==> src/rtl/rob_flush.sv <==
// Reorder buffer with in-order commit, CDB completion and mispredict flush to a surviving index.
// Optional same-cycle CDB-to-decode forwarding is enabled by defining ROB_CDB_BYPASS_EN.
module rob_flush #(
   parameter int                 SIZE       = 8,
   parameter int                 DATA_W     = 32,
   parameter int                 ITYPE_W    = 4,
   parameter logic [ITYPE_W-1:0] STORE_TYPE = ITYPE_W'(2),
   localparam int                PTR_W      = $clog2(SIZE)
) (
   input  logic               clk_in,
   input  logic               rst_n_in,
   input  logic [PTR_W-1:0]   decode_rob1_ix_in,
   input  logic [PTR_W-1:0]   decode_rob2_ix_in,
   output logic [DATA_W-1:0]  decode_value1_out,
   output logic [DATA_W-1:0]  decode_value2_out,
   output logic               decode_ready1_out,
   output logic               decode_ready2_out,
   input  logic               valid_in,
   input  logic [ITYPE_W-1:0] iType_in,
   input  logic [DATA_W-1:0]  value_in,
   input  logic [DATA_W-1:0]  dest_in,
   output logic [PTR_W-1:0]   inst_rob_ix_out,
   output logic               ready_out,
   input  logic               cdb_valid_in,
   input  logic [PTR_W-1:0]   cdb_rob_ix_in,
   input  logic [DATA_W-1:0]  cdb_value_in,
   input  logic [DATA_W-1:0]  cdb_dest_in,
   input  logic               flush_in,
   input  logic [PTR_W-1:0]   flush_rob_ix_in,
   output logic               commit_out,
   input  logic               commit_ack_in,
   output logic [PTR_W-1:0]   ix_out,
   output logic [ITYPE_W-1:0] iType_out,
   output logic [DATA_W-1:0]  value_out,
   output logic [DATA_W-1:0]  dest_out,
   output logic [PTR_W:0]     count_out
);

   logic [SIZE-1:0]    valid_q, done_q;
   logic [SIZE-1:0]    valid_nxt, done_nxt;
   logic [PTR_W-1:0]   head_q, tail_q;
   logic [PTR_W:0]     count_q;
   logic [ITYPE_W-1:0] itype_mem [SIZE];
   logic [DATA_W-1:0]  value_mem [SIZE];
   logic [DATA_W-1:0]  dest_mem  [SIZE];

   logic               issue, retire, flush_ok, cdb_hit;
   logic [PTR_W-1:0]   flush_rel;
   logic [PTR_W-1:0]   rel;
   logic [SIZE-1:0]    kill;
   logic [PTR_W:0]     flush_count;

   assign ready_out  = count_q < (PTR_W+1)'(SIZE);
   assign issue      = valid_in && ready_out && !flush_in;
   assign commit_out = valid_q[head_q] && done_q[head_q];
   assign retire     = commit_out && commit_ack_in;
   assign flush_ok   = flush_in && valid_q[flush_rob_ix_in];
   assign flush_rel  = flush_rob_ix_in - head_q;

   // Age is measured as distance from head, so wrap-around needs no special case.
   always_comb begin
      kill = '0;
      rel  = '0;
      for (int i = 0; i < SIZE; i++) begin
         rel = PTR_W'(i) - head_q;
         if (flush_ok && valid_q[i] && (rel > flush_rel))
            kill[i] = 1'b1;
      end
   end

   assign cdb_hit     = cdb_valid_in && valid_q[cdb_rob_ix_in] && !kill[cdb_rob_ix_in];
   assign flush_count = (PTR_W+1)'(flush_rel) + (PTR_W+1)'(1) - (PTR_W+1)'(retire);

   always_comb begin
      valid_nxt = valid_q & ~kill;
      done_nxt  = done_q;
      if (cdb_hit)
         done_nxt[cdb_rob_ix_in] = 1'b1;
      if (retire)
         valid_nxt[head_q] = 1'b0;
      if (issue) begin
         valid_nxt[tail_q] = 1'b1;
         done_nxt[tail_q]  = 1'b0;
      end
   end

   always_ff @(posedge clk_in or negedge rst_n_in) begin
      if (!rst_n_in) begin
         head_q  <= '0;
         tail_q  <= '0;
         count_q <= '0;
         valid_q <= '0;
         done_q  <= '0;
      end else begin
         valid_q <= valid_nxt;
         done_q  <= done_nxt;
         if (retire)
            head_q <= head_q + PTR_W'(1);
         if (flush_ok) begin
            tail_q  <= flush_rob_ix_in + PTR_W'(1);
            count_q <= flush_count;
         end else begin
            if (issue)
               tail_q <= tail_q + PTR_W'(1);
            if (issue && !retire)
               count_q <= count_q + (PTR_W+1)'(1);
            else if (!issue && retire)
               count_q <= count_q - (PTR_W+1)'(1);
         end
      end
   end

   // Payload storage carries no reset; validity lives entirely in valid_q.
   always_ff @(posedge clk_in) begin
      if (issue) begin
         itype_mem[tail_q] <= iType_in;
         value_mem[tail_q] <= value_in;
         dest_mem[tail_q]  <= dest_in;
      end
      if (cdb_hit) begin
         value_mem[cdb_rob_ix_in] <= cdb_value_in;
         if (itype_mem[cdb_rob_ix_in] == STORE_TYPE)
            dest_mem[cdb_rob_ix_in] <= cdb_dest_in;
      end
   end

   assign inst_rob_ix_out = tail_q;
   assign ix_out          = head_q;
   assign iType_out       = itype_mem[head_q];
   assign value_out       = value_mem[head_q];
   assign dest_out        = dest_mem[head_q];
   assign count_out       = count_q;

`ifdef ROB_CDB_BYPASS_EN
   logic byp1, byp2;
   assign byp1 = cdb_valid_in && (decode_rob1_ix_in == cdb_rob_ix_in) && valid_q[cdb_rob_ix_in];
   assign byp2 = cdb_valid_in && (decode_rob2_ix_in == cdb_rob_ix_in) && valid_q[cdb_rob_ix_in];
   assign decode_value1_out = byp1 ? cdb_value_in : value_mem[decode_rob1_ix_in];
   assign decode_value2_out = byp2 ? cdb_value_in : value_mem[decode_rob2_ix_in];
   assign decode_ready1_out = byp1 || (valid_q[decode_rob1_ix_in] && done_q[decode_rob1_ix_in]);
   assign decode_ready2_out = byp2 || (valid_q[decode_rob2_ix_in] && done_q[decode_rob2_ix_in]);
`else
   assign decode_value1_out = value_mem[decode_rob1_ix_in];
   assign decode_value2_out = value_mem[decode_rob2_ix_in];
   assign decode_ready1_out = valid_q[decode_rob1_ix_in] && done_q[decode_rob1_ix_in];
   assign decode_ready2_out = valid_q[decode_rob2_ix_in] && done_q[decode_rob2_ix_in];
`endif

endmodule
==> config.mk <==
export PLATFORM = asap7
export DESIGN_NAME = rob_flush
export DESIGN_NICKNAME = d
export VERILOG_FILES = /design/src/rtl/rob_flush.sv
export SDC_FILE = /design/constraint.sdc
export NUM_CORES = 1
export LEC_CHECK = 0
export BUFFER_PORTS_ARGS = -buffer_cell BUFx2_ASAP7_75t_R
export CORE_UTILIZATION = 62
export CORNER = TC
export DETAILED_ROUTE_END_ITERATION = 10
export GPL_TIMING_DRIVEN = 0
export PLACE_DENSITY = 0.94
export SLEW_MARGIN = 20
export SYNTH_ARGS = -nofsm -noshare
export SYNTH_HDL_FRONTEND = slang
export SYNTH_SLANG_ARGS = --single-unit
==> constraint.sdc <==
# times in ps, capacitances in fF
create_clock -name clk_in -period 1670 [get_ports clk_in]
set_clock_uncertainty 20 [all_clocks]
set_input_delay 83.5 -clock clk_in [delete_from_list [all_inputs] [get_ports clk_in]]
set_output_delay 83.5 -clock clk_in [all_outputs]
set_load 2 [all_outputs]
==> asap7_excerpts/config.mk <==
# Excerpt of asap7/config.mk
# A value set with ?= is a default, which the design's own settings replace.
export DONT_USE_CELLS          = *x1p*_ASAP7* *xp*_ASAP7*
export DONT_USE_CELLS          += SDF* ICG*
export MIN_ROUTING_LAYER       ?= M2
export MIN_CLK_ROUTING_LAYER   ?= M4
export MAX_ROUTING_LAYER       ?= M7
==> asap7_excerpts/tech.lef <==
# Excerpt of asap7/lef/asap7_tech_1x_201209.lef
LAYER M1
  TYPE ROUTING ;
  DIRECTION VERTICAL ;
  PITCH 0.036 ;
  WIDTH 0.018 ;
END M1
LAYER M2
  TYPE ROUTING ;
  DIRECTION HORIZONTAL ;
  WIDTH 0.018 ;
  PITCH 0.045 0.036 ;
END M2
LAYER M3
  TYPE ROUTING ;
  DIRECTION VERTICAL ;
  PITCH 0.036 ;
  WIDTH 0.018 ;
END M3
LAYER M4
  TYPE ROUTING ;
  DIRECTION HORIZONTAL ;
  PITCH 0.048 ;
  WIDTH 0.024 ;
END M4
LAYER M5
  TYPE ROUTING ;
  DIRECTION VERTICAL ;
  PITCH 0.048 ;
  WIDTH 0.024 ;
END M5
LAYER M6
  TYPE ROUTING ;
  DIRECTION HORIZONTAL ;
  PITCH 0.064 ;
  WIDTH 0.032 ;
END M6
LAYER M7
  TYPE ROUTING ;
  DIRECTION VERTICAL ;
  PITCH 0.064 ;
  WIDTH 0.032 ;
  TYPE ROUTING ;
  DIRECTION VERTICAL ;
END M7
# Excerpt of asap7/lef/asap7sc7p5t_28_R_1x_220121a.lef
SITE asap7sc7p5t
  CLASS CORE ;
  SIZE 0.054 BY 0.270 ;
END asap7sc7p5t
==> asap7_excerpts/setRC.tcl <==
# Excerpt of asap7/setRC.tcl
# kohm/um and fF/um, for estimates until the routed wires are extracted.
set_layer_rc -layer M2 -resistance 4.62311E-02 -capacitance 1.84542E-01
set_layer_rc -layer M3 -resistance 3.63251E-02 -capacitance 1.53955E-01
set_layer_rc -layer M4 -resistance 2.03083E-02 -capacitance 1.89434E-01
set_layer_rc -layer M5 -resistance 1.93005E-02 -capacitance 1.71593E-01
set_layer_rc -layer M6 -resistance 1.18619E-02 -capacitance 1.76146E-01
set_layer_rc -layer M7 -resistance 1.25311E-02 -capacitance 1.47030E-01
set_wire_rc -signal -resistance 3.23151E-02 -capacitance 1.73323E-01
set_wire_rc -clock -resistance 5.13971E-02 -capacitance 1.44549E-01
==> asap7_excerpts/cells.lib <==
/* An excerpt, not the whole library; the values are those that the flow read. It holds, for a
   selection of cell families, the type with the most total area after synthesis of the first run.
   Some cells of the worst setup path after layout of the first run are included. Some of that
   path's arcs have their delay table, with only the index points near the path's slews and loads.
   Of an arc's conditions, only those that set its delay on the path are kept. Further tables are
   examples, with their first few index points only. All files have the units and conditions of the
   first. Other cells, attributes and tables are omitted. */
/* asap7/lib/NLDM/asap7sc7p5t_AO_RVT_TT_nldm_211120.lib.gz */
library (asap7sc7p5t_AO_RVT_TT_nldm_211120) {
  delay_model : table_lookup;
  capacitive_load_unit (1,ff);
  leakage_power_unit : "1pW";
  time_unit : "1ps";
  voltage_unit : "1V";
  input_threshold_pct_fall : 50;
  input_threshold_pct_rise : 50;
  nom_temperature : 25;
  nom_voltage : 0.7;
  output_threshold_pct_fall : 50;
  output_threshold_pct_rise : 50;
  slew_lower_threshold_pct_fall : 10;
  slew_lower_threshold_pct_rise : 10;
  slew_upper_threshold_pct_fall : 90;
  slew_upper_threshold_pct_rise : 90;
  operating_conditions (PVT_0P7V_25C) {
    process : 1;
    temperature : 25;
    voltage : 0.7;
  }
  lu_table_template (delay_template_7x7_x1) {
    variable_1 : input_net_transition;
    variable_2 : total_output_net_capacitance;
  }
  power_lut_template (power_template_7x7_x1) {
    variable_1 : input_transition_time;
    variable_2 : total_output_net_capacitance;
  }
  cell (AO211x2_ASAP7_75t_R) {
    area : 0.23328;
    leakage_power () {
      value : 187.765;
    }
    pin (Y) {
      direction : output;
      function : "(A1 * A2) + (B) + (C)";
      internal_power () {
        related_pin : "C";
        when : "(!A1 * !A2 * !B)";
        rise_power (power_template_7x7_x1) {
          index_1 ("5, 10");
          index_2 ("1.44, 2.88, 5.76");
          values ( \
            "0.150187, 0.15815, 0.166759", \
            "0.142841, 0.150582, 0.159086" \
          );
        }
      }
    }
    pin (A1) {
      direction : input;
      capacitance : 0.904652;
    }
    pin (A2) {
      direction : input;
      capacitance : 0.85239;
    }
    pin (B) {
      direction : input;
      capacitance : 0.820134;
    }
    pin (C) {
      direction : input;
      capacitance : 0.859869;
    }
  }
  cell (AOI21x1_ASAP7_75t_R) {
    area : 0.11664;
    pin (Y) {
      direction : output;
      function : "(!A1 * !B) + (!A2 * !B)";
      timing () {
        related_pin : "A2";
        timing_sense : negative_unate;
        timing_type : combinational;
        cell_rise (delay_template_7x7_x1) {
          index_1 ("20, 40, 80");
          index_2 ("5.76, 11.52, 23.04");
          values ( \
            "33.9947, 56.2696, 100.784", \
            "39.3208, 61.6117, 106.311", \
            "48.9634, 72.4076, 117.14" \
          );
        }
      }
    }
    pin (A1) {
      direction : input;
      capacitance : 1.11252;
    }
    pin (A2) {
      direction : input;
      capacitance : 0.963289;
    }
    pin (B) {
      direction : input;
      capacitance : 1.13437;
    }
  }
}
/* asap7/lib/NLDM/asap7sc7p5t_INVBUF_RVT_TT_nldm_220122.lib.gz */
library (asap7sc7p5t_INVBUF_RVT_TT_nldm_211120) {
  lu_table_template (delay_template_7x7_x1) {
    variable_1 : input_net_transition;
    variable_2 : total_output_net_capacitance;
  }
  cell (BUFx3_ASAP7_75t_R) {
    area : 0.08748;
    pin (Y) {
      direction : output;
      function : "A";
      timing () {
        related_pin : "A";
        timing_sense : positive_unate;
        timing_type : combinational;
        cell_fall (delay_template_7x7_x1) {
          index_1 ("10, 20");
          index_2 ("5.76, 11.52, 23.04");
          values ( \
            "24.3236, 30.9962, 43.6936", \
            "27.9728, 34.4761, 47.1618" \
          );
        }
      }
    }
    pin (A) {
      direction : input;
      capacitance : 0.62959;
    }
  }
  cell (INVx1_ASAP7_75t_R) {
    area : 0.04374;
    pin (Y) {
      direction : output;
      function : "!A";
      timing () {
        related_pin : "A";
        timing_sense : negative_unate;
        timing_type : combinational;
        cell_rise (delay_template_7x7_x1) {
          index_1 ("10, 20, 40, 80, 160");
          index_2 ("2.88, 5.76, 11.52, 23.04");
          values ( \
            "17.3129, 28.738, 51.4415, 96.774", \
            "21.1646, 32.4575, 55.0418, 100.506", \
            "28.2361, 39.9619, 62.513, 107.798", \
            "38.7407, 54.3196, 77.9532, 123.03", \
            "53.061, 74.7708, 106.1, 154.007" \
          );
        }
      }
    }
    pin (A) {
      direction : input;
      capacitance : 0.619928;
    }
  }
}
/* asap7/lib/NLDM/asap7sc7p5t_OA_RVT_TT_nldm_211120.lib.gz */
library (asap7sc7p5t_OA_RVT_TT_nldm_211120) {
  lu_table_template (delay_template_7x7_x1) {
    variable_1 : input_net_transition;
    variable_2 : total_output_net_capacitance;
  }
  cell (OA211x2_ASAP7_75t_R) {
    area : 0.11664;
    pin (Y) {
      direction : output;
      function : "(A1 * B * C) + (A2 * B * C)";
      timing () {
        related_pin : "A2";
        timing_sense : positive_unate;
        timing_type : combinational;
        cell_fall (delay_template_7x7_x1) {
          index_1 ("20, 40");
          index_2 ("1.44, 2.88, 5.76");
          values ( \
            "35.7935, 39.7477, 46.1009", \
            "42.454, 46.3592, 52.7151" \
          );
        }
      }
    }
    pin (A1) {
      direction : input;
      capacitance : 0.488092;
    }
    pin (A2) {
      direction : input;
      capacitance : 0.516908;
    }
    pin (B) {
      direction : input;
      capacitance : 0.393812;
    }
    pin (C) {
      direction : input;
      capacitance : 0.404454;
    }
  }
  cell (OA21x2_ASAP7_75t_R) {
    area : 0.10206;
    leakage_power () {
      value : 177.822;
    }
    pin (Y) {
      direction : output;
      function : "(A1 * B) + (A2 * B)";
    }
    pin (A1) {
      direction : input;
      capacitance : 0.554684;
    }
    pin (A2) {
      direction : input;
      capacitance : 0.584891;
    }
    pin (B) {
      direction : input;
      capacitance : 0.572654;
    }
  }
}
/* asap7/lib/NLDM/asap7sc7p5t_SEQ_RVT_TT_nldm_220123.lib */
library (asap7sc7p5t_SEQ_RVT_TT_nldm_220123) {
  power_lut_template (passive_power_template_7x1) {
    variable_1 : input_transition_time;
  }
  cell (DFFHQNx1_ASAP7_75t_R) {
    area : 0.2916;
    leakage_power () {
      value : 229.737;
    }
    pin (QN) {
      direction : output;
      function : "IQN";
    }
    pin (CLK) {
      direction : input;
      capacitance : 0.474736;
      internal_power () {
        when : "(!D * !QN)";
        fall_power (passive_power_template_7x1) {
          index_1 ("5, 10");
          values ( \
            "0.573837, 0.570405" \
          );
        }
      }
    }
    pin (D) {
      direction : input;
      capacitance : 0.558822;
    }
    ff (IQN,IQNN) {
      clocked_on : "CLK";
      next_state : "!D";
    }
  }
}
/* asap7/lib/NLDM/asap7sc7p5t_SIMPLE_RVT_TT_nldm_211120.lib.gz */
library (asap7sc7p5t_SIMPLE_RVT_TT_nldm_211120) {
  lu_table_template (delay_template_7x7_x1) {
    variable_1 : input_net_transition;
    variable_2 : total_output_net_capacitance;
  }
  cell (MAJx2_ASAP7_75t_R) {
    area : 0.13122;
    pin (Y) {
      direction : output;
      function : "(A * B) + (A * C) + (B * C)";
      timing () {
        related_pin : "C";
        timing_sense : positive_unate;
        timing_type : combinational;
        when : "(A * !B)";
        cell_rise (delay_template_7x7_x1) {
          index_1 ("40, 80");
          index_2 ("1.44, 2.88, 5.76");
          values ( \
            "31.1481, 34.9184, 41.3826", \
            "37.4861, 41.3613, 47.9161" \
          );
        }
      }
    }
    pin (A) {
      direction : input;
      capacitance : 0.597618;
    }
    pin (B) {
      direction : input;
      capacitance : 1.12771;
    }
    pin (C) {
      direction : input;
      capacitance : 0.95901;
    }
  }
}
---- After elaboration in Yosys (flattened, before gate mapping) ----
Memory sizes are Yosys's and may differ from the RTL's.
Cells that the tools add are included.
operators by class
  add/sub/neg operators ................... 16
  order comparisons ....................... 18
  eq/ne operators ......................... 1
  muxes and demuxes ....................... 48
  bitwise logic cells ..................... 8
  reduce and logical (&&, ||, !) cells .... 36
operator list
  operator                                                                count
  8-bit 2-to-1 mux                                                        4
  1-bit logical AND                                                       30
  1-bit binary-select mux with 3-bit select                               9
  1-bit 2-to-1 mux                                                        27
  8-bit AND                                                               3
  3-bit > comparator                                                      8
  3-bit by 4-bit < comparator with 1-bit output (second input constant)   6
  8-bit inverter                                                          3
  8-bit bitwise OR                                                        2
  4-bit 2-to-1 mux                                                        3
  3-bit subtractor (first input constant)                                 4
  3-bit by 1-bit adder with 3-bit output (second input constant)          3
  1-bit demux with 3-bit select                                           3
  3-bit by 1-bit >= comparator with 1-bit output (second input constant)  3
  3-bit 2-to-1 mux                                                        2
  1-bit by 3-bit subtractor with 3-bit output (first input constant)      2
  2-bit by 3-bit subtractor with 3-bit output (first input constant)      2
  3-bit by 1-bit adder with 4-bit output (second input constant)          1
  4-bit by 1-bit adder with 4-bit output (second input constant)          1
  4-bit by 2-bit equality test with 1-bit output (second input constant)  1
  1-bit zero test                                                         4
  4-bit < comparator (second input constant)                              1
  4-bit by 1-bit subtractor with 4-bit output                             1
  4-bit by 1-bit subtractor with 4-bit output (second input constant)     1
  other kinds (3)                                                         3
storage, ports and cells
  flip-flop bits (word level) ............. 26
  memory bits (writable) .................. 544
  input bits .............................. 150
  output and inout bits ................... 146
  word-level logic and storage cells ...... 135
  memories ................................ 3
memories
  name       depth  bits a word  rd ports  clocked after memory_dff  write ports  line  source
  dest_mem   8      32           1         0                         2            45    logic [DATA_W-1:0] dest_mem [SIZE];
  value_mem  8      32           3         0                         2            44    logic [DATA_W-1:0] value_mem [SIZE];
  itype_mem  8      4            2         0                         1            43    logic [ITYPE_W-1:0] itype_mem [SIZE];

---- Logic depth before layout (Yosys ltp) ----
Gate-level depths: netlist of the first run.
  depth in word-level cells ............... 13
  depth in mapped cells ................... 18
  gate-level depth less buffers ........... 12

---- Worst setup path after synthesis of the first run ----
No wires, ideal clock.
  path kind ............................... reg-to-reg
  start point ............................. reg head_q[1], in the netlist ix_out[1]
  end point ............................... mem value_mem[0][27]
  setup time .............................. 18.0 ps
  data arrival time ....................... 656.1 ps
  slack ................................... 975.9 ps
  cell stages (with the launch flop) ...... 18
  path buffers ............................ 7
  period minus slack after synthesis ...... 694.1 ps
  path through ............................ DFFASRHQNx1 BUFx2 INVx1 BUFx2 BUFx2 BUFx2 FAx1 INVx1 MAJx2 AO21x1 OR3x1 OAI21x1 AND4x1 BUFx6f BUFx6f BUFx2 AO211x2 OA21x2
RTL lines
  item                    line  source
  start, declared         41    logic [PTR_W-1:0] head_q, tail_q;
  start signal, assigned  98    head_q <= head_q + PTR_W'(1);
  end, declared           44

---- Final worst setup path of the first run ----
  start point ............................. reg head_q[1], in the netlist ix_out[1]
  end point ............................... reg done_q[0]
between the ends
  longest elaborated chain between the ends .. 11
  elaborated cells between the ends (all ways) .. 40
RTL lines
  item                                                                 line  source
  1-bit by 3-bit subtractor with 3-bit output (tied with other cells)  65    rel = PTR_W'(i) - head_q;
  3-bit > comparator                                                   66    if (flush_ok && valid_q[i] && (rel > flush_rel))
  1-bit logical AND                                                    66
  1-bit 2-to-1 mux                                                     66
  1-bit binary-select mux with 3-bit select *                          71    assign cdb_hit = cdb_valid_in && valid_q[cdb_rob_ix_in] && !kill[cdb_rob_ix_in];
  1-bit 2-to-1 mux (not written as such) *                             71
  1-bit zero test *                                                    71
  1-bit logical AND *                                                  71
  8-bit 2-to-1 mux *                                                   77    if (cdb_hit)
  8-bit AND (no source line)                                           --
  8-bit 2-to-1 mux *                                                   81    if (issue) begin
  named net done_nxt[0]                                                40    logic [SIZE-1:0] valid_nxt, done_nxt;
  end signal, assigned                                                 96    done_q <= done_nxt;
  end, declared                                                        39    logic [SIZE-1:0] valid_q, done_q;
Mark *: on every way through the listed nets, which the timed path passes. The rest lies on a longest branch. The select of a mux whose other input is x is not followed.
A chain may end at the register's enable or synchronous reset.

---- The excerpt's cells in the synthesized netlist of the first run ----
cells by type
  cell              count  total area (um^2)
  DFFHQNx1          544    158.630
  AO211x2           520    121.306
  OA21x2            614    62.665
  OA211x2           238    27.760
  INVx1             184    8.048
  AOI21x1           45     5.249
  BUFx3             34     2.974
  MAJx2             3      0.394
  other types (35)  2872   267.528
  total             5054   654.555

---- Cell delays on the worst setup path of the routed design of the first run ----
With extracted wires. A load is pins plus wire; the timer also models wire resistance, so a delay can differ from the table's value at that load.
launch
  path kind ............................... reg-to-reg
  launch clock arrival .................... 102.8 ps
arcs
  cell         timing arc  transitions   input wire delay (ps)  input transition (ps)  load capacitance (fF)  arc delay (ps)
  DFFASRHQNx1  CLK to QN   rise to fall  0.0                    17.7                   4.11                   77.1
  BUFx2        A to Y      fall to fall  0.3                    48.1                   8.98                   45.4
  INVx1        A to Y      fall to rise  1.2                    37.6                   7.06                   43.6
  BUFx2        A to Y      rise to rise  1.5                    69.8                   11.99                  52.9
  BUFx2        A to Y      rise to rise  2.9                    61.8                   15.33                  57.7
  BUFx2        A to Y      rise to rise  1.1                    77.0                   18.59                  66.4
  FAx1         B to SN     rise to fall  3.7                    93.3                   3.97                   124.3
  INVx1        A to Y      fall to rise  0.5                    118.9                  3.10                   47.0
  MAJx2        C to Y      rise to rise  0.2                    55.8                   1.62                   34.1
  AOI221x1     B1 to Y     rise to fall  0.1                    14.3                   0.77                   16.2
  OA211x2      A2 to Y     fall to fall  0.1                    26.0                   2.87                   41.4
  AO21x1       A2 to Y     fall to fall  0.6                    22.4                   0.67                   23.7
  OA21x2       B to Y      fall to fall  0.0                    10.4                   2.22                   20.2
  BUFx6f       A to Y      fall to fall  0.6                    14.6                   10.51                  23.6
  BUFx3        A to Y      fall to fall  1.6                    19.2                   10.12                  32.1
  AOI21x1      A2 to Y     fall to rise  1.1                    29.0                   7.54                   42.5
  BUFx2        A to Y      rise to rise  1.7                    78.1                   11.62                  54.5
  OA21x2       A2 to Y     rise to rise  1.1                    59.1                   0.97                   32.6
end of the path
  data arrival time ....................... 956.5 ps
  required time ........................... 1732.2 ps
  slack ................................... 775.7 ps

==> flow_results.xml, run 1 <==
<?xml version="1.0" encoding="UTF-8"?>
<metrics>
  <group name="placed_design">
    <metric name="dp_worst_setup_slack" unit="ps">819.9</metric>
    <metric name="routability_cong" unit="">0.7190</metric>
    <metric name="detailed_place_hpwl" unit="um">17480</metric>
    <metric name="io_buffers" unit="">225</metric>
  </group>
  <group name="worst_setup_path">
    <metric name="critical_path.max_stage_delay" unit="ps">124</metric>
    <metric name="critical_path.most_common_cell" unit="">BUFx2</metric>
    <metric name="worst-setup-path-type" unit="">reg -&gt; reg</metric>
    <metric name="worstSetupStartpointType" unit="">register</metric>
    <metric name="critical_path_capture_point_type" unit="">register</metric>
    <metric name="worstPathRequired" unit="ps">1732</metric>
    <metric name="worst-path-max-fanout" unit="">11</metric>
    <metric name="crit_slowest_cell" unit="">FAx1</metric>
    <metric name="crit_path_cell_trace" unit="">BUFx2, INVx1, BUFx2, BUFx2, BUFx2, FAx1, INVx1, MAJx2, AOI221x1, OA211x2, AO21x1, OA21x2, BUFx6f, BUFx3, AOI21x1, BUFx2, OA21x2</metric>
    <metric name="critical_path_arrival" unit="ps">956</metric>
  </group>
  <group name="clock_tree">
    <metric name="htree_num_levels" unit="">2</metric>
    <metric name="cts_hold_repair.buffers" unit="">6</metric>
    <metric name="tritoncts" unit="">done</metric>
    <metric name="clkLatencyLatePin" unit="ps">105</metric>
    <metric name="clock_buffers_created_by_tritoncts" unit="">34</metric>
    <metric name="clock_path_buffers" unit="">3</metric>
    <metric name="cts_setup_buffers" unit="">0</metric>
    <metric name="cts_root_cell" unit="">BUFx8</metric>
    <metric name="clock_sinks" unit="">570</metric>
    <metric name="cts.reportedPaths.clkPinSlew" unit="ps">19</metric>
    <metric name="cts.repair.resized" unit="">0</metric>
  </group>
  <group name="status">
    <metric name="outcome" unit="">complete, no violations</metric>
  </group>
  <group name="global_route">
    <metric name="grt_overflow_total" unit="">0</metric>
    <metric name="via_count_of_the_first_global_routing_pass" unit="">50480</metric>
    <metric name="largest_net_degree_at_the_start_of_global_routing" unit="">27</metric>
    <metric name="grt_util_all_layers" unit="">0.2361</metric>
    <metric name="grt_pass1_wl" unit="um">33240</metric>
  </group>
  <group name="route">
    <metric name="detailed_route_iter0_violations" unit="">1664</metric>
    <metric name="detailroute.wirelength.m4" unit="um">5541</metric>
    <metric name="routed_via_density" unit="">10.33</metric>
    <metric name="wl_per_cell" unit="um">4.357</metric>
    <metric name="detail_route.wirelength" unit="um">24720</metric>
    <metric name="m3_length" unit="um">10730</metric>
    <metric name="detail_route.drc_violations" unit="">0</metric>
    <metric name="drt.antenna.violating_nets" unit="">0</metric>
    <metric name="routedLengthm2" unit="um">5644</metric>
    <metric name="num_vias" unit="">58620</metric>
    <metric name="drt_first_pass_iters" unit="">6</metric>
  </group>
  <group name="timing">
    <metric name="setup_tns" unit="ps">0</metric>
    <metric name="period_needed" unit="ps">894.3</metric>
    <metric name="relSlewSlack" unit="">0.5992</metric>
    <metric name="setup_repair_after_global_routing_missed_its_margin" unit="">false</metric>
    <metric name="maximum_achievable_frequency" unit="MHz">1118</metric>
    <metric name="setup-violations-final" unit="">0</metric>
    <metric name="post-route-period-util" unit="">0.5355</metric>
    <metric name="tightest_slew" unit="ps">128.3</metric>
    <metric name="timing_hold_violations_final" unit="">0</metric>
    <metric name="setup_ws" unit="ps">775.7</metric>
    <metric name="timing.final.max_slew_violations" unit="">0</metric>
  </group>
  <group name="power_and_ir_drop">
    <metric name="power_density_normalized_to_cell_area" unit="mW/mm^2">4045</metric>
    <metric name="power.leakage" unit="nW">604.5</metric>
    <metric name="ir_drop" unit="mV">2.582</metric>
  </group>
  <group name="floorplan">
    <metric name="core_area" unit="sq mm">0.001052</metric>
    <metric name="rows" unit="">120</metric>
    <metric name="dieArea" unit="sq mm">0.001190</metric>
    <metric name="die-height" unit="um">34.49</metric>
    <metric name="io-pin-count" unit="">296</metric>
    <metric name="initial_core_util" unit="">0.6225</metric>
    <metric name="die_w" unit="um">34.49</metric>
  </group>
  <group name="layout">
    <metric name="finish.utilization" unit="">0.6621</metric>
    <metric name="multi_input_comb_area" unit="sq um">429.9</metric>
    <metric name="nets" unit="">5500</metric>
    <metric name="n_antenna_cell" unit="">0</metric>
    <metric name="fraction_of_final_layout_cells_with_drive_strength_greater_than_1" unit="">0.5073</metric>
    <metric name="fillerInstances" unit="">4704</metric>
    <metric name="layout-area-overhead-vs-synth" unit="%">6.364</metric>
    <metric name="layout.area.seq" unit="sq um">168.5</metric>
  </group>
  <group name="logic_synthesis">
    <metric name="async_flop_share" unit="">0.04561</metric>
    <metric name="synth-seq-area-share" unit="">0.2574</metric>
    <metric name="synth_top_flop_cell" unit="">DFFHQNx1</metric>
    <metric name="syn_area_per_cell" unit="sq um">0.1295</metric>
    <metric name="syn_area" unit="sq um">654.6</metric>
    <metric name="syn_inst" unit="">5054</metric>
    <metric name="synthesis.yosys.warnings" unit="">1</metric>
    <metric name="post_synth_num_cell_types" unit="">43</metric>
    <metric name="synth_seq_cells" unit="">570</metric>
  </group>
  <group name="run">
    <metric name="maxCapViolCount" unit="">0</metric>
  </group>
  <group name="min_path">
    <metric name="hold_path.class" unit="">in -&gt; reg</metric>
  </group>
</metrics>
## critical path: cells and delay by family, from the launching register on
kind / cells / cell delay [ps]
buf+inv: 9 / 423
compound gates: 6 / 177
fa+ha+maj: 2 / 158
flops: 1 / 77
## through the flow
step	instances	instance area, sq um	total power, mW	hold WS [ps]
global placement	5605	680.8	2.412	54.41
detailed placement	5605	680.8	2.436	54.45
finish	5673	696.2	2.816	5.258
global route	5673	696.2	2.847	3.945
floorplan	5079	655.6	2.098	42.34
CTS	5673	696.2	2.762	4.880
## metal layers
| metal | global-route usage | up-vias | part of all wire |
|---|---|---|---|
| M4 | 0.1420 | 1997 | 0.22 |
| M5 | 0.1472 | 156 | 0.11 |
| M6 | 0.0008779 | 14 | 0.0055 |
| M1 | - | 18630 | - |
| M7 | 0.003268 | - | 0.0016 |
| M2 | 0.4335 | 29380 | 0.23 |
| M3 | 0.4468 | 8449 | 0.43 |
## power breakdown
part           leakage, nW  total, mW  switching, mW  internal [mW]
logic                  455       1.57          0.779          0.788
clock network         22.5      0.338          0.163          0.174
registers              127      0.912          0.169          0.743
## layout by cell type (no fill, tap or decap), drive strengths merged, types with 35 or more instances in the layout
| cell | n |
|---|---|
| INV | 198 |
| AND2 | 288 |
| OA222 | 70 |
| AO211 | 520 |
| AOI21 | 45 |
| NOR2 | 517 |
| DFFHQN | 544 |
| AO21 | 844 |
| OA22 | 35 |
| OR3 | 88 |
| OA21 | 614 |
| OA211 | 238 |
| NAND2 | 236 |
| BUF | 891 |
## cell families (layout without fill, tap and decap cells)
logic type	after synthesis	count (layout)	synth area share
other	1	26	0.00006682
xor gates and xnor gates	18	18	0.004455
adders and majority gates	7	7	0.001849
buffers and inverters	797	1090	0.08576
and+or+nand+nor	1213	1213	0.1626
DFF	570	570	0.2574
AOI/OAI and AO/OA	2448	2448	0.4879
## sequential cells by signal, indices dropped and copies added, names as in the netlist
| name | count |
|---|---|
| count_out | 4 |
| dest_mem | 256 |
| done_q | 8 |
| inst_rob_ix_out | 3 |
| itype_mem | 32 |
| ix_out | 3 |
| valid_q | 8 |
| value_mem | 256 |
## cell usage after synthesis (2+ instances only)
| cell type | n | share of area |
|---|---|---|
| AND2x2 | 288 | 0.038 |
| AND3x1 | 33 | 0.0044 |
| AND4x1 | 5 | 0.00078 |
| AO211x2 | 520 | 0.19 |
| AO21x1 | 844 | 0.11 |
| AO221x1 | 18 | 0.0040 |
| AO222x2 | 2 | 0.00053 |
| AO32x1 | 3 | 0.00053 |
| AOI21x1 | 45 | 0.0080 |
| AOI221x1 | 2 | 0.00062 |
| BUFx12f | 3 | 0.0012 |
| BUFx2 | 539 | 0.060 |
| BUFx3 | 34 | 0.0045 |
| BUFx4f | 3 | 0.00053 |
| BUFx6f | 30 | 0.0067 |
| DFFASRHQNx1 | 26 | 0.015 |
| DFFHQNx1 | 544 | 0.24 |
| FAx1 | 4 | 0.0012 |
| INVx1 | 184 | 0.012 |
| INVx2 | 2 | 0.00018 |
| MAJx2 | 3 | 0.00060 |
| NAND2x1 | 236 | 0.032 |
| NOR2x1 | 517 | 0.069 |
| OA211x2 | 238 | 0.042 |
| OA21x2 | 614 | 0.096 |
| OA222x2 | 70 | 0.019 |
| OA22x2 | 35 | 0.0078 |
| OAI21x1 | 33 | 0.0059 |
| OAI22x1 | 20 | 0.0045 |
| OR2x2 | 31 | 0.0041 |
| OR3x1 | 88 | 0.012 |
| OR4x1 | 14 | 0.0022 |
| XNOR2x1 | 2 | 0.00053 |
| XNOR2x2 | 14 | 0.0034 |
| XOR2x2 | 2 | 0.00049 |
## final timing paths
path                                      start               to  slack (ps)  cells past startpoint
worst max-delay path                  ix_out[1]        done_q[0]         776                     17
worst min-delay path            cdb_dest_in[17]  dest_mem[3][17]           5                      3
worst max register to register        ix_out[1]        done_q[0]         776                     17
worst min register to register        done_q[3]        done_q[3]          56                      2
max in group asynchronous              rst_n_in        done_q[5]        1582                      3
min in group asynchronous              rst_n_in     count_out[0]           6                      3
## final cells by class
cell class / count / share of cell area
clock buffers: 50 / 0.01939
inverters: 187 / 0.01185
flip-flops and latches: 570 / 0.2420
multi-input cells: 3686 / 0.6175
well taps: 301 / 0.01261
tie cells: 26 / 0.001633
plain buffers: 610 / 0.06877
clock inverters: 12 / 0.002073
repair buffers: 231 / 0.02419
No activity file was read; power rests on OpenSTA's default activity.
==> run 2: changes to the inputs <==
clock period = 865 ps   (was 1670 ps; I/O delays follow)
==> flow_results.xml, run 2 (synthesis results as in run 1) <==
<?xml version="1.0" encoding="UTF-8"?>
<metrics>
  <group name="route">
    <metric name="detailroute.wirelength.m4" unit="um">5806</metric>
    <metric name="detail_route.wirelength" unit="um">25660</metric>
    <metric name="detailed_route_iter0_violations" unit="">1690</metric>
    <metric name="wl_per_cell" unit="um">4.275</metric>
    <metric name="detail_route.drc_violations" unit="">0</metric>
    <metric name="num_vias" unit="">61100</metric>
    <metric name="routed_via_density" unit="">10.18</metric>
    <metric name="drt.antenna.violating_nets" unit="">0</metric>
    <metric name="routedLengthm2" unit="um">5717</metric>
    <metric name="m3_length" unit="um">11160</metric>
    <metric name="drt_first_pass_iters" unit="">6</metric>
  </group>
  <group name="run">
    <metric name="maxCapViolCount" unit="">0</metric>
  </group>
  <group name="layout">
    <metric name="layout-area-overhead-vs-synth" unit="%">10.03</metric>
    <metric name="n_antenna_cell" unit="">0</metric>
    <metric name="fraction_of_final_layout_cells_with_drive_strength_greater_than_1" unit="">0.5357</metric>
    <metric name="mostFrequentLayoutCells" unit="">BUFx2, AO21x1, OA21x2, DFFHQNx1, AO211x2</metric>
    <metric name="most_frequent_standard_cell_in_the_layout_excluding_fill_and_tap_cells" unit="">BUFx2</metric>
    <metric name="layout.area.seq" unit="sq um">168.5</metric>
    <metric name="nets" unit="">5829</metric>
    <metric name="fillerInstances" unit="">4479</metric>
    <metric name="multi_input_comb_area" unit="sq um">429.9</metric>
    <metric name="layout_top_registers" unit="">dest_mem: 256 flops, value_mem: 256 flops, itype_mem: 32 flops</metric>
  </group>
  <group name="worst_setup_path">
    <metric name="critical_path_capture_point_type" unit="">register</metric>
    <metric name="worst-setup-path-type" unit="">reg -&gt; reg</metric>
    <metric name="worst-path-max-fanout" unit="">11</metric>
    <metric name="worstSetupStartpointType" unit="">register</metric>
    <metric name="worstPathRequired" unit="ps">932</metric>
    <metric name="critical_path_arrival" unit="ps">897</metric>
  </group>
  <group name="global_route">
    <metric name="via_count_of_the_first_global_routing_pass" unit="">52750</metric>
    <metric name="grt_pass1_wl" unit="um">34560</metric>
    <metric name="largest_net_degree_at_the_start_of_global_routing" unit="">27</metric>
    <metric name="grt_util_all_layers" unit="">0.2450</metric>
    <metric name="grt_overflow_total" unit="">0</metric>
  </group>
  <group name="power_and_ir_drop">
    <metric name="power_density_normalized_to_cell_area" unit="mW/mm^2">7653</metric>
    <metric name="ir_drop" unit="mV">4.998</metric>
    <metric name="power.leakage" unit="nW">627.9</metric>
  </group>
  <group name="timing">
    <metric name="maximum_achievable_frequency" unit="MHz">1205</metric>
    <metric name="setup_repair_after_global_routing_missed_its_margin" unit="">false</metric>
    <metric name="period_needed" unit="ps">830.0</metric>
    <metric name="tightest_slew" unit="ps">129.8</metric>
    <metric name="setup_ws" unit="ps">34.99</metric>
    <metric name="setup-violations-final" unit="">0</metric>
    <metric name="relSlewSlack" unit="">0.5943</metric>
    <metric name="post-route-period-util" unit="">0.9595</metric>
    <metric name="timing.final.max_slew_violations" unit="">0</metric>
    <metric name="timing_hold_violations_final" unit="">0</metric>
    <metric name="setup_tns" unit="ps">0</metric>
  </group>
  <group name="floorplan">
    <metric name="rows" unit="">120</metric>
    <metric name="dieArea" unit="sq mm">0.001190</metric>
    <metric name="io-pin-count" unit="">296</metric>
    <metric name="die-height" unit="um">34.49</metric>
    <metric name="die_w" unit="um">34.49</metric>
    <metric name="core_area" unit="sq mm">0.001052</metric>
    <metric name="initial_core_util" unit="">0.6225</metric>
  </group>
  <group name="clock_tree">
    <metric name="cts_root_cell" unit="">BUFx8</metric>
    <metric name="clock_buffers_created_by_tritoncts" unit="">34</metric>
    <metric name="cts.reportedPaths.clkPinSlew" unit="ps">21</metric>
    <metric name="htree_num_levels" unit="">2</metric>
    <metric name="clock_sinks" unit="">570</metric>
    <metric name="clkLatencyLatePin" unit="ps">104</metric>
    <metric name="tritoncts" unit="">done</metric>
    <metric name="clock_path_buffers" unit="">3</metric>
  </group>
  <group name="placed_design">
    <metric name="dp_worst_setup_slack" unit="ps">14.92</metric>
    <metric name="routability_cong" unit="">0.7190</metric>
    <metric name="io_buffers" unit="">225</metric>
    <metric name="detailed_place_hpwl" unit="um">17480</metric>
  </group>
  <group name="min_path">
    <metric name="hold_path.class" unit="">in -&gt; reg</metric>
  </group>
  <group name="status">
    <metric name="outcome" unit="">complete, no violations</metric>
  </group>
</metrics>
## run 2: report_power, final
group / internal (mW) / switching (mW)
Combinational: 1.56 / 1.54
Sequential: 1.43 / 0.330
Clock: 0.337 / 0.318
Total: 3.33 / 2.18
## run 2: worst max-delay path, cell delays in order, from the launching register on
cell and delay (ps):
DFFASRHQNx1 77, BUFx2 45, INVx1 45, BUFx2 52
BUFx2 54, BUFx2 64, FAx1 52, BUFx3 30
INVx1 17, MAJx2 33, AOI221x1 15, OA211x2 35
AO21x1 22, OA21x2 25, BUFx6f 23, BUFx2 50
BUFx2 58, AO211x2 38, OA21x2 21, BUFx2 17
## run 2: worst paths after layout
path	start	slack, ps	to	cells after the start
setup / recovery	ix_out[1]	35	dest_mem[0][26]	19
hold / removal	cdb_dest_in[28]	2	dest_mem[5][28]	5
setup reg to reg	ix_out[1]	35	dest_mem[0][26]	19
hold reg to reg	itype_mem[1][2]	56	itype_mem[1][2]	2
max in group asynchronous	rst_n_in	768	done_q[5]	6
min in group asynchronous	rst_n_in	14	count_out[0]	6
## run 2: repair_timing
| item | in CTS | in global routing |
|---|---|---|
| endpoints found under the setup margin | 0 | 474 |
| hold buffers | 331 | 2 |
| gates resized for setup | 0 | 0 |
| setup buffers | 0 | 2 |
| hold endpoints to repair | 575 | 2 |
## run 2: stage by stage
step | util | power, mW | area (sq um) | hold slack (ps) | instances
final | 0.6849 | 5.512 | 720.2 | 1.843 | 6002
after global routing | 0.6849 | 5.558 | 720.2 | 1.481 | 6002
after CTS | 0.6846 | 5.376 | 719.9 | 0.04133 | 5998
after detailed placement | 0.6475 | 4.703 | 680.8 | 44.64 | 5605
after global placement | 0.6475 | 4.655 | 680.8 | 44.83 | 5605
after floorplan | - | 4.049 | 655.6 | 2.087 | 5079
## run 2: per-layer routing
metal  vias up  share of wire  global-route usage
M7           -         0.0011            0.002428
M6          12         0.0054           0.0008779
M5         152           0.11              0.1572
M4        2228           0.23              0.1502
M3        9040           0.43              0.4651
M2       30380           0.22              0.4419
M1       19290              -                   -
## run 2: layout make-up
class | count | share of cell area
Timing Repair Buffer | 560 | 0.05672
Inverter | 187 | 0.01146
Tie cell | 26 | 0.001579
Clock inverter | 12 | 0.002004
Sequential cell | 570 | 0.2339
Buffer | 610 | 0.06648
Multi-Input combinational cell | 3686 | 0.5969
Tap cell | 301 | 0.01219
Clock buffer | 50 | 0.01875
==> run 3: changes to the inputs <==
==> constraint.sdc (replaced) <==
# times in ps, capacitances in fF
create_clock -name clk_in -period 865 [get_ports clk_in]
set_clock_uncertainty 20 [all_clocks]
set_input_delay 129.75 -clock clk_in [delete_from_list [all_inputs] [get_ports clk_in]]
set_output_delay 129.75 -clock clk_in [all_outputs]
set_load 2 [all_outputs]
==> flow_results.xml, run 3 (synthesis results as in run 1) <==
<?xml version="1.0" encoding="UTF-8"?>
<metrics>
  <group name="status">
    <metric name="outcome" unit="">complete, no violations</metric>
  </group>
  <group name="worst_setup_path">
    <metric name="critical_path_capture_point_type" unit="">register</metric>
    <metric name="crit-reg2reg-launch" unit="">ix_out[1]</metric>
    <metric name="worst-setup-path-type" unit="">reg -&gt; reg</metric>
    <metric name="worst-path-max-fanout" unit="">11</metric>
    <metric name="critical_path_arrival" unit="ps">896</metric>
    <metric name="worstPathRequired" unit="ps">930</metric>
    <metric name="crit_path_start" unit="">ix_out[1]</metric>
    <metric name="worstSetupStartpointType" unit="">register</metric>
    <metric name="worst_r2r_path_depth" unit="">18</metric>
  </group>
  <group name="layout">
    <metric name="layout_top_registers" unit="">dest_mem: 256 flops, value_mem: 256 flops, itype_mem: 32 flops</metric>
    <metric name="n_antenna_cell" unit="">0</metric>
    <metric name="most_frequent_standard_cell_in_the_layout_excluding_fill_and_tap_cells" unit="">AO21x1</metric>
    <metric name="fraction_of_final_layout_cells_with_drive_strength_greater_than_1" unit="">0.5069</metric>
    <metric name="mostFrequentLayoutCells" unit="">AO21x1, BUFx2, OA21x2, DFFHQNx1, AO211x2</metric>
    <metric name="nets" unit="">5496</metric>
    <metric name="stdcell_area" unit="sq um">695.9</metric>
    <metric name="layout-area-overhead-vs-synth" unit="%">6.324</metric>
  </group>
  <group name="floorplan">
    <metric name="io-pin-count" unit="">296</metric>
    <metric name="initial_core_util" unit="">0.6225</metric>
    <metric name="die-height" unit="um">34.49</metric>
    <metric name="dieArea" unit="sq mm">0.001190</metric>
    <metric name="rows" unit="">120</metric>
    <metric name="die_w" unit="um">34.49</metric>
    <metric name="core_area" unit="sq mm">0.001052</metric>
  </group>
  <group name="placed_design">
    <metric name="io_buffers" unit="">225</metric>
    <metric name="routability_cong" unit="">0.7190</metric>
    <metric name="placed_cell_area" unit="sq um">680.8</metric>
    <metric name="detailed_place_hpwl" unit="um">17480</metric>
  </group>
  <group name="route">
    <metric name="detail_route.wirelength" unit="um">24740</metric>
    <metric name="drt.antenna.violating_nets" unit="">0</metric>
    <metric name="routed_via_density" unit="">10.36</metric>
    <metric name="num_vias" unit="">58710</metric>
    <metric name="detailed_route_iter0_violations" unit="">1802</metric>
    <metric name="detail_route.drc_violations" unit="">0</metric>
    <metric name="wl_per_cell" unit="um">4.364</metric>
    <metric name="drt_first_pass_iters" unit="">7</metric>
  </group>
  <group name="timing">
    <metric name="setup-violations-final" unit="">0</metric>
    <metric name="maximum_achievable_frequency" unit="MHz">1203</metric>
    <metric name="relSlewSlack" unit="">0.6063</metric>
    <metric name="tightest_slew" unit="ps">126.0</metric>
    <metric name="setup_repair_after_global_routing_missed_its_margin" unit="">false</metric>
    <metric name="timing.final.max_slew_violations" unit="">0</metric>
    <metric name="period_needed" unit="ps">831.0</metric>
    <metric name="setup_tns" unit="ps">0</metric>
    <metric name="post-route-period-util" unit="">0.9607</metric>
    <metric name="timing_hold_violations_final" unit="">0</metric>
  </group>
  <group name="power_and_ir_drop">
    <metric name="power.total" unit="mW">5.445</metric>
    <metric name="seq_power_share" unit="">0.323</metric>
    <metric name="switching_share" unit="">0.3949</metric>
    <metric name="power_frac_comb" unit="">0.557</metric>
    <metric name="net-switching-power" unit="mW">2.150</metric>
    <metric name="power.leakage" unit="nW">604.3</metric>
    <metric name="power_density_normalized_to_cell_area" unit="mW/mm^2">7824</metric>
    <metric name="ir_drop" unit="mV">4.982</metric>
    <metric name="power.share.clock" unit="">0.120</metric>
    <metric name="p_int" unit="mW">3.294</metric>
  </group>
  <group name="clock_tree">
    <metric name="clkLatencyLatePin" unit="ps">103</metric>
    <metric name="clock_sinks" unit="">570</metric>
    <metric name="cts_root_cell" unit="">BUFx8</metric>
    <metric name="cts_hold_repair.buffers" unit="">0</metric>
    <metric name="cts.repair.resized" unit="">0</metric>
    <metric name="cts_setup_buffers" unit="">0</metric>
    <metric name="cts.reportedPaths.clkPinSlew" unit="ps">17</metric>
    <metric name="clock_path_buffers" unit="">3</metric>
    <metric name="htree_num_levels" unit="">2</metric>
    <metric name="clock_buffers_created_by_tritoncts" unit="">34</metric>
    <metric name="tritoncts" unit="">done</metric>
  </group>
  <group name="global_route">
    <metric name="via_count_of_the_first_global_routing_pass" unit="">50450</metric>
    <metric name="grt_pass1_wl" unit="um">33240</metric>
    <metric name="grt_util_all_layers" unit="">0.2361</metric>
    <metric name="largest_net_degree_at_the_start_of_global_routing" unit="">27</metric>
    <metric name="grt_overflow_total" unit="">0</metric>
  </group>
  <group name="min_path">
    <metric name="hold_path.class" unit="">in -&gt; async</metric>
  </group>
  <group name="run">
    <metric name="maxCapViolCount" unit="">0</metric>
  </group>
</metrics>
[run 3: stage by stage]
stage | utilization | hold WS [ps] | worst slack (ps) | std cells
finish | 0.6619 | 21.69 | 33.96 | 5669
CTS | 0.6617 | 22.18 | 9.680 | 5667
global placement | 0.6475 | 54.41 | 21.77 | 5605
detailed placement | 0.6475 | 54.45 | 14.92 | 5605
global route | 0.6619 | 22.75 | 49.45 | 5669
floorplan | - | 51.69 | 170.9 | 5079
[run 3: path summary, 6_finish.rpt]
| kind | end | slack (ps) |
|---|---|---|
| worst max-delay path | value_mem[7][16] | 34 |
| worst min-delay path | count_out[2] | 22 |
| worst max register to register | value_mem[7][16] | 34 |
| worst min register to register | itype_mem[1][2] | 56 |
| max in group asynchronous | done_q[5] | 764 |
| min in group clk_in | itype_mem[4][3] | 39 |
[run 3: per-layer routing]
| layer | wire length, um | global-route usage | vias to the layer above |
|---|---|---|---|
| M7 | 38 | 0.003268 | - |
| M6 | 144 | 0.0008779 | 12 |
| M5 | 2627 | 0.1479 | 163 |
| M4 | 5557 | 0.1419 | 2021 |
| M3 | 10740 | 0.4460 | 8451 |
| M2 | 5635 | 0.4339 | 29450 |
| M1 | - | - | 18620 |
[run 3: worst max-delay path: stages, from the launching register on]
cell	delay [ps]
DFFASRHQNx1	77
BUFx2	45
INVx1	45
BUFx2	53
BUFx2	58
BUFx2	67
FAx1	51
BUFx3	30
INVx1	17
MAJx2	33
AO21x1	22
OR3x1	39
OAI21x1	15
AND4x1	39
BUFx6f	26
BUFx4f	34
BUFx2	50
AO211x2	44
OA21x2	21
[run 3: cell type report]
| type | count | area [sq um] |
|---|---|---|
| Buffer | 610 | 47.88 |
| Clock inverter | 12 | 1.443 |
| Clock buffer | 50 | 13.50 |
| Tap cell | 301 | 8.777 |
| Tie cell | 26 | 1.137 |
| Inverter | 187 | 8.252 |
| Fill cell | 4698 | 355.6 |
| Timing Repair Buffer | 227 | 16.58 |
| Sequential cell | 570 | 168.5 |
| Multi-Input combinational cell | 3686 | 429.9 |
[run 3: power groups by stage]
stage / combinational (mW) / clock, mW / sequential (mW)
after floorplan: 2.32 / 0 / 1.73
after global placement: 2.88 / 0 / 1.77
final: 3.03 / 0.652 / 1.76
after global routing: 3.07 / 0.657 / 1.77
after detailed placement: 2.92 / 0 / 1.78
after CTS: 2.94 / 0.635 / 1.75
